$ cat src/rtl/ps2_host_tx.sv
// ps2_host_tx: PS/2 host-to-device command transmitter.
// Inhibits the bus, issues a request-to-send, shifts out start/d0..d7/parity/stop
// on device-generated falling clock edges, checks the device ACK and waits for
// the bus to return idle. Both lines are driven open-drain via pull-low enables.
// Optional build macro PS2_TX_ECHO_CHECK_EN: compare the line against the driven
// data/parity bit on each rising clock edge and abort on contention.
module ps2_host_tx #(
    parameter int INHIBIT_CYCLES = 5000,
    parameter int TIMEOUT_CYCLES = 750000,
    parameter int CNT_W          = 20
) (
    input  logic       clk,
    input  logic       rst,
    input  logic [7:0] tx_data,
    input  logic       tx_valid,
    output logic       tx_ready,
    output logic       tx_busy,
    output logic       tx_done,
    output logic       tx_err,
    input  logic       ps2_clk_in,
    input  logic       ps2_data_in,
    output logic       ps2_clk_oe,
    output logic       ps2_data_oe
);

    typedef enum logic [2:0] {
        ST_IDLE      = 3'd0,
        ST_INHIBIT   = 3'd1,
        ST_REQ       = 3'd2,
        ST_SEND      = 3'd3,
        ST_ACK       = 3'd4,
        ST_WAIT_IDLE = 3'd5
    } state_t;

    localparam logic [CNT_W-1:0] INH_LAST  = CNT_W'(INHIBIT_CYCLES - 1);
    localparam logic [CNT_W-1:0] TMO_LIMIT = CNT_W'(TIMEOUT_CYCLES);

    // Odd parity bit: total number of ones across data and parity is odd.
    function automatic logic odd_parity(input logic [7:0] d);
        return ~^d;
    endfunction

    state_t           state_r, state_nx;
    logic [CNT_W-1:0] cnt_r, cnt_nx, cnt_inc_s;
    logic [3:0]       idx_r, idx_nx;
    logic [10:0]      frame_r, frame_nx;
    logic             done_nx, err_nx;
    logic             clk_oe_nx, data_oe_nx, ready_nx;
    logic             timeout_s, echo_bad_s;

    logic             clk_meta_r, clk_sync_r, clk_prev_r, clk_fe_r;
    logic             data_meta_r, data_sync_r;

    // Two-flop synchronizers on both lines plus a registered falling-edge strobe.
    always_ff @(posedge clk) begin
        if (rst) begin
            clk_meta_r  <= 1'b1;
            clk_sync_r  <= 1'b1;
            clk_prev_r  <= 1'b1;
            clk_fe_r    <= 1'b0;
            data_meta_r <= 1'b1;
            data_sync_r <= 1'b1;
        end else begin
            clk_meta_r  <= ps2_clk_in;
            clk_sync_r  <= clk_meta_r;
            clk_prev_r  <= clk_sync_r;
            clk_fe_r    <= clk_prev_r & ~clk_sync_r;
            data_meta_r <= ps2_data_in;
            data_sync_r <= data_meta_r;
        end
    end

`ifdef PS2_TX_ECHO_CHECK_EN
    logic clk_re_r;

    // Registered rising-edge strobe, only needed for the echo comparison.
    always_ff @(posedge clk) begin
        if (rst) begin
            clk_re_r <= 1'b0;
        end else begin
            clk_re_r <= ~clk_prev_r & clk_sync_r;
        end
    end
`endif

    // Next-state, counter, bit index and registered-output next values.
    always_comb begin
        state_nx   = state_r;
        cnt_nx     = cnt_r;
        idx_nx     = idx_r;
        frame_nx   = frame_r;
        done_nx    = 1'b0;
        err_nx     = 1'b0;
        cnt_inc_s  = cnt_r + {{(CNT_W-1){1'b0}}, 1'b1};
        timeout_s  = (cnt_inc_s == TMO_LIMIT);
        echo_bad_s = 1'b0;
`ifdef PS2_TX_ECHO_CHECK_EN
        if ((state_r == ST_SEND) && clk_re_r && (idx_r >= 4'd1) && (idx_r <= 4'd9)
            && (data_sync_r != frame_r[idx_r])) begin
            echo_bad_s = 1'b1;
        end else begin
            echo_bad_s = 1'b0;
        end
`endif

        case (state_r)
            ST_IDLE: begin
                if (tx_valid) begin
                    frame_nx = {1'b1, odd_parity(tx_data), tx_data, 1'b0};
                    cnt_nx   = {CNT_W{1'b0}};
                    idx_nx   = 4'd0;
                    state_nx = ST_INHIBIT;
                end else begin
                    state_nx = ST_IDLE;
                end
            end
            ST_INHIBIT: begin
                if (cnt_r == INH_LAST) begin
                    cnt_nx   = {CNT_W{1'b0}};
                    state_nx = ST_REQ;
                end else begin
                    cnt_nx = cnt_inc_s;
                end
            end
            ST_REQ: begin
                cnt_nx = cnt_inc_s;
                if (timeout_s) begin
                    err_nx   = 1'b1;
                    state_nx = ST_IDLE;
                end else begin
                    idx_nx   = 4'd0;
                    state_nx = ST_SEND;
                end
            end
            ST_SEND: begin
                cnt_nx = cnt_inc_s;
                if (timeout_s || echo_bad_s) begin
                    err_nx   = 1'b1;
                    state_nx = ST_IDLE;
                end else if (clk_fe_r) begin
                    idx_nx = idx_r + 4'd1;
                    // The fe that presents the stop bit hands over to the ACK phase.
                    if (idx_r == 4'd9) begin
                        state_nx = ST_ACK;
                    end else begin
                        state_nx = ST_SEND;
                    end
                end else begin
                    state_nx = ST_SEND;
                end
            end
            ST_ACK: begin
                cnt_nx = cnt_inc_s;
                if (timeout_s) begin
                    err_nx   = 1'b1;
                    state_nx = ST_IDLE;
                end else if (clk_fe_r) begin
                    if (data_sync_r == 1'b0) begin
                        state_nx = ST_WAIT_IDLE;
                    end else begin
                        err_nx   = 1'b1;
                        state_nx = ST_IDLE;
                    end
                end else begin
                    state_nx = ST_ACK;
                end
            end
            ST_WAIT_IDLE: begin
                cnt_nx = cnt_inc_s;
                if (timeout_s) begin
                    err_nx   = 1'b1;
                    state_nx = ST_IDLE;
                end else if (clk_sync_r && data_sync_r) begin
                    done_nx  = 1'b1;
                    state_nx = ST_IDLE;
                end else begin
                    state_nx = ST_WAIT_IDLE;
                end
            end
            default: begin
                state_nx = ST_IDLE;
            end
        endcase

        if (state_nx == ST_IDLE) begin
            cnt_nx = {CNT_W{1'b0}};
        end else begin
            cnt_nx = cnt_nx;
        end

        // Outputs are registered from the next state so they line up with state_r.
        clk_oe_nx  = (state_nx == ST_INHIBIT) || (state_nx == ST_REQ);
        data_oe_nx = (state_nx == ST_REQ) || ((state_nx == ST_SEND) && !frame_nx[idx_nx]);
        ready_nx   = (state_nx == ST_IDLE);
    end

    // State register and registered outputs; reset releases both lines at once.
    always_ff @(posedge clk) begin
        if (rst) begin
            state_r     <= ST_IDLE;
            cnt_r       <= {CNT_W{1'b0}};
            idx_r       <= 4'd0;
            frame_r     <= 11'd0;
            tx_ready    <= 1'b1;
            tx_busy     <= 1'b0;
            tx_done     <= 1'b0;
            tx_err      <= 1'b0;
            ps2_clk_oe  <= 1'b0;
            ps2_data_oe <= 1'b0;
        end else begin
            state_r     <= state_nx;
            cnt_r       <= cnt_nx;
            idx_r       <= idx_nx;
            frame_r     <= frame_nx;
            tx_ready    <= ready_nx;
            tx_busy     <= ~ready_nx;
            tx_done     <= done_nx;
            tx_err      <= err_nx;
            ps2_clk_oe  <= clk_oe_nx;
            ps2_data_oe <= data_oe_nx;
        end
    end

endmodule

$ cat config.mk
export PLATFORM = asap7
export DESIGN_NAME = ps2_host_tx
export DESIGN_NICKNAME = d
export VERILOG_FILES = /design/src/rtl/ps2_host_tx.sv
export SDC_FILE = /design/constraint.sdc
export NUM_CORES = 1
export LEC_CHECK = 0
export ABC_AREA = 0
export BUFFER_PORTS_ARGS = -buffer_cell BUFx4_ASAP7_75t_R
export CORE_ASPECT_RATIO = 1.5
export CORE_MARGIN = 2
export CORE_UTILIZATION = 55
export CORNER = BC
export DETAILED_ROUTE_END_ITERATION = 7
export PLACE_DENSITY = 0.81
export SLEW_MARGIN = 5
export SYNTH_ARGS = -nofsm -noshare
export SYNTH_HDL_FRONTEND = slang
export SYNTH_SLANG_ARGS = --single-unit
$ cat constraint.sdc
# times in ps, capacitances in fF
create_clock -name clk -period 380 [get_ports clk]
set_clock_uncertainty 20 [all_clocks]
set_input_delay 19 -clock clk [delete_from_list [all_inputs] [get_ports clk]]
set_output_delay 19 -clock clk [all_outputs]
set_load 2 [all_outputs]
==> impl_metrics.json, run 1 <==
{
  "synth_cells": 339,
  "p_int_mw": 0.283,
  "h-tree-depth": 2,
  "track_usage_pct": 6.08,
  "design.core.area_um2": 75.1,
  "multi_input_area_um2": 25.1,
  "slew_violations": 0,
  "switching_share_pct": 25.9,
  "clock_latency_ps": 43,
  "n_fill_cell": 414,
  "slowest_delay_ps": 58,
  "ctsRootBufferMaster": "BUFx2",
  "io_buffers": 18,
  "wl_um": 818,
  "cp_num_buf_inv": 0,
  "cp-end-kind": "flop",
  "cts_setup_buffers": 0,
  "vias": 3070,
  "dieArea_um2": 166,
  "synthesis.area_um2": 42.7,
  "slew_headroom_pct": 70.4,
  "cts_resized": 0,
  "fmax_ghz": 2.99,
  "maxCapViolations": 0,
  "ant_nets": 0,
  "setup.worst_path.start_class": "flop",
  "finalHoldViolations": 0,
  "grt_pass1_wl_um": 1310,
  "ys_seq_area_share_pct": 34.2,
  "ys_types": 38,
  "place_congestion": 0.606,
  "rsz0062_at_grt": "false",
  "n_antenna_cell": 0,
  "ys_ff_latch": 50,
  "fp-row-count": 39,
  "ir_drop_mv": 2.41,
  "p_leak_nw": 29.8,
  "critical_path_peak_fanout": 11,
  "period_share_pct": 88.1,
  "grt_pass1_vias": 2832,
  "postLayoutCellArea_um2": 48.0,
  "dp_worst_setup_slack_ps": 48.6,
  "place_area_um2": 45.3,
  "tightestPinTransition_ps": 94.6,
  "via_per_inst": 6.81,
  "drtIter0Drc": 75,
  "die_h_um": 14.8,
  "p_comb_share_pct": 17.1,
  "clkPwrFrac_pct": 28.3,
  "areaGrowthSynthToFinish_pct": 12.5,
  "grt_max_degree": 21,
  "syn_area_per_cell_um2": 0.126,
  "ys_warn_count": 1,
  "crit_path_top_delay_cell": "DFFHQNx1",
  "drt_first_pass_iters": 4,
  "die_x_um": 11.2,
  "wl_m2_um": 279,
  "cp.required_ps": 393,
  "fin_setup_tns_ps": 0,
  "p_switching_mw": 0.0992,
  "cts_tree": "built",
  "final_nets": 385,
  "start_util_pct": 56.9,
  "cts_buffer_depth": 2,
  "final_common_cell": "DFFHQNx1",
  "wl_m3_um": 455,
  "powerDensity_nw_per_um2": 7970,
  "setup_viol": 0,
  "drc": 0,
  "crit_type": "reg -> reg",
  "cts_sinks": 50,
  "crit_family": "simple AND/OR/NAND/NOR gates",
  "grt_overflow": 0,
  "cp_cell_sequence": "OR5x2 -> NOR3x1 -> XNOR2x2 -> NAND3x2 -> AOI21x1 -> NAND2x1 -> AO221x1 -> AO211x2 -> AO32x1",
  "dp_hpwl_um": 593,
  "synth_ff_type": "DFFHQNx1",
  "drive_gt1_share_pct": 34.9,
  "cts_hold_buf": 26,
  "async_flop_share_pct": 0,
  "seq_area_um2": 14.6,
  "cts.clk_slew.worst_paths_ps": 33,
  "syn_nets": 352,
  "route.m4.wl_um": 49,
  "ios": 19,
  "setup_ws_ps": 45.1,
  "min_period_ps": 335,
  "cts_buffers": 5,
  "final_cell_mix": "DFFHQNx1 (50), INVx1 (33), BUFx2 (32)",
  "wl_per_cell_um": 1.81,
  "outcome": "completed",
  "holdCritPathClass": "in -> reg",
  "crit_arrival_ps": 348,
  "p_seq_share_pct": 54.6
}
-- per-stage QoR --
step | hold WS (ps) | instances | util [%] | power (mW)
6_report | 2.00 | 451 | 64.0 | 0.383
5_1_grt | 0.106 | 451 | 64.0 | 0.393
4_1_cts | 0.156 | 451 | 64.0 | 0.384
3_5_place_dp | 11.1 | 417 | 60.4 | 0.276
3_3_place_gp | 10.5 | 417 | 60.4 | 0.275
2_1_floorplan | 3.55 | 339 | - | 0.265
-- registers in the layout, summed over array words and instances (netlist names) --
register / cells
tx_ready: 1
tx_done: 1
clk_prev_r: 1
ps2_clk_oe: 1
data_sync_r: 1
clk_meta_r: 1
data_meta_r: 1
clk_sync_r: 1
cnt_r: 20
state_r: 3
tx_busy: 1
ps2_data_oe: 1
frame_r: 11
idx_r: 4
tx_err: 1
clk_fe_r: 1
-- area by class of cell --
class / count / share of cell area (%)
timing repair buffer: 45 / 7.96
multi-input combinational: 237 / 52.3
sequential: 50 / 30.4
clock buffer: 8 / 1.64
inverter: 33 / 3.01
tap: 78 / 4.74
-- worst register-to-register path: stages, from the launching register on --
cell and delay, ps:
DFFHQNx1 58, OR5x2 52, NOR3x1 23, XNOR2x2 33
NAND3x2 26, AOI21x1 26, NAND2x1 24, AO221x1 25
AO211x2 20, AO32x1 17
-- layer usage --
| metal | share of wire, % | vias to the layer above | track usage [%] |
|---|---|---|---|
| M7 | 0 | - | 0 |
| M6 | 0 | 0 | 0 |
| M5 | 4.0 | 0 | 2.22 |
| M4 | 6.0 | 29 | 1.42 |
| M3 | 56 | 143 | 14.0 |
| M2 | 34 | 1649 | 11.5 |
| M1 | - | 1249 | - |
-- synth_stat cells, types with 2 or more instances --
library cell	count	area, um^2
OR2x2	10	0.875
OA21x2	23	2.35
OR3x1	21	1.84
OA211x2	5	0.583
AO32x1	4	0.467
OR5x1	3	0.350
OAI21x1	9	1.05
AO221x1	3	0.437
XOR2x2	2	0.321
AND3x1	17	1.49
AOI211x1	2	0.350
INVx1	33	1.44
NOR2x1	26	2.27
OR4x1	4	0.408
XNOR2x2	10	1.60
AOI21x1	4	0.467
AND2x2	17	1.49
AO21x1	20	1.75
BUFx6f	2	0.292
AND4x1	9	0.919
BUFx2	16	1.17
NOR3x1	4	0.642
NAND2x1	21	1.84
DFFHQNx1	50	14.6
AND5x1	8	0.933
AO22x1	3	0.394
AO31x2	2	0.467
-- path summary, 6_finish.rpt --
check | startpoint | endpoint | slack [ps] | depth (start not counted)
min reg2reg | data_meta_r | data_sync_r | 12 | 1
min | rst | frame_r[0] | 2 | 5
max | cnt_r[3] | ps2_data_oe | 45 | 9
max reg2reg | cnt_r[3] | ps2_data_oe | 45 | 9
-- power groups by stage --
stage	sequential [mW]	combinational [mW]	clock, mW
after floorplan	0.215	0.0508	0
after detailed placement	0.217	0.0590	0
final	0.209	0.0653	0.108
after CTS	0.209	0.0651	0.110
after global routing	0.209	0.0677	0.116
after global placement	0.217	0.0589	0
-- cells by family after synthesis --
kind of cell | share of synthesized area [%]
AOI/OAI and AO/OA | 21.5
xor gates and xnor gates | 4.51
buffers and inverters | 7.00
DFF | 34.2
and+or+nand+nor | 32.9
Power figures use the tool's default switching activity.
==> inputs of run 2 (changes only) <==
Settings changed: PLACE_DENSITY 0.81 to 0.77.
==> impl_metrics.json, run 2 (synthesis results as in run 1) <==
{
  "cts_setup_buffers": 0,
  "drc": 0,
  "postLayoutCellArea_um2": 47.8,
  "grt_max_degree": 21,
  "fin_setup_tns_ps": 0,
  "wl_um": 793,
  "outcome": "completed",
  "drt_first_pass_iters": 4,
  "maxCapViolations": 0,
  "crit_arrival_ps": 345,
  "io_buffers": 18,
  "via_per_inst": 6.76,
  "setup.worst_path.start_class": "flop",
  "wl_per_cell_um": 1.76,
  "drtIter0Drc": 65,
  "wl_m3_um": 447,
  "grt_pass1_vias": 2862,
  "fp-row-count": 39,
  "n_antenna_cell": 0,
  "tightestPinTransition_ps": 92.7,
  "wl_m2_um": 269,
  "route.m4.wl_um": 48,
  "finalHoldViolations": 0,
  "cp_cell_sequence": "OR5x2 -> NOR3x1 -> XNOR2x2 -> NAND3x2 -> AND5x1 -> OR3x2 -> OA21x2 -> OA31x2 -> AO32x1",
  "min_period_ps": 331,
  "holdWs_ps": 2.92,
  "ctsRootBufferMaster": "BUFx2",
  "min_from": "rst",
  "holdCritPathClass": "in -> reg",
  "grt_overflow": 0,
  "largest_reg_flops": 20,
  "grt_pass1_wl_um": 1290,
  "fmax_ghz": 3.02,
  "drive_gt1_share_pct": 34.9,
  "p_leak_nw": 29.6,
  "regToRegSetupSlack_ps": 49,
  "ios": 19,
  "hold_depth": 5,
  "holdPathEnd": "frame_r[0]",
  "dieArea_um2": 166,
  "areaGrowthSynthToFinish_pct": 12.0,
  "slowest_delay_ps": 59,
  "die_x_um": 11.2,
  "place_congestion": 0.584,
  "rsz0062_at_grt": "false",
  "h-tree-depth": 2,
  "cts_sinks": 50,
  "slew_headroom_pct": 71.0,
  "dp_hpwl_um": 589,
  "final_common_cell": "DFFHQNx1",
  "top_register": "cnt_r",
  "reg2reg_from": "cnt_r[3]",
  "crit_path_top_delay_cell": "DFFHQNx1",
  "track_usage_pct": 5.94,
  "ff2ff_path_depth": 9,
  "die_h_um": 14.8,
  "ant_nets": 0,
  "final_cell_mix": "DFFHQNx1 (50), INVx1 (33), BUFx2 (33)",
  "place_area_um2": 45.3,
  "ir_drop_mv": 2.21,
  "start_util_pct": 56.9,
  "clock_latency_ps": 44,
  "cp.required_ps": 393,
  "cp-end-kind": "flop",
  "cts_tree": "built",
  "critical_path_peak_fanout": 11,
  "slew_violations": 0,
  "final_nets": 385,
  "timing.rr.end": "ps2_data_oe",
  "powerDensity_nw_per_um2": 7580,
  "cts_buffer_depth": 2,
  "top_regs": "cnt_r (20), frame_r (11), idx_r (4)",
  "cts.clk_slew.worst_paths_ps": 33,
  "cts_buffers": 5,
  "period_share_pct": 87.2,
  "vias": 3049,
  "design.core.area_um2": 75.1,
  "setup_viol": 0,
  "crit_type": "reg -> reg"
}
==> run 2: final cells by class <==
cell class	count	area, um^2
multi-input cells	237	25.1
inverters	33	1.44
clock buffers	7	0.510
clock inverters	1	0.0729
well taps	78	2.27
fillers	434	27.3
flip-flops and latches	50	14.6
repair buffers	45	3.82
==> run 2: metrics by stage <==
step	utilization (%)	setup WS, ps	total power, mW	std cells
floorplan	-	63.6	0.265	339
global placement	60.4	55.4	0.275	417
detailed placement	60.4	50.7	0.276	417
CTS	63.7	49.0	0.364	451
global route	63.7	38.9	0.372	451
finish	63.7	48.7	0.362	451
==> run 2: power breakdown <==
part | switching (mW) | internal, mW
combinational | 0.0319 | 0.0331
sequential | 0.00404 | 0.205
clock | 0.0622 | 0.0261
==> run 2: worst max-delay path by stage <==
stage,cells past startpoint,to,from
final,9,ps2_data_oe,cnt_r[3]
after global routing,9,ps2_data_oe,cnt_r[3]
after CTS,9,ps2_data_oe,cnt_r[3]
after detailed placement,9,ps2_data_oe,cnt_r[3]
after global placement,9,ps2_data_oe,cnt_r[3]
after floorplan,11,ps2_data_oe,cnt_r[3]
==> run 2: metal layers <==
layer  up-vias  global-route usage [%]  share of wire (%)
M3         139                    14.3                 56
M1        1249                       -                  -
M7           -                       0                  0
M6           0                       0                  0
M4          30                    1.32                6.1
M2        1631                    11.0                 34
M5           0                    1.72                3.4
==> run 2: what timing repair did <==
item,in CTS,in global routing
resized for setup,0,0
hold buffers,26,0
hold endpoints to repair,18,0
==> run 2: critical path: cells and delay by family (launching register included) <==
kind / cells / cell delay (ps)
AO/OA/AOI/OAI: 3 / 53
XOR/XNOR: 1 / 32
flip-flops: 1 / 59
AND/OR/NAND/NOR: 5 / 156
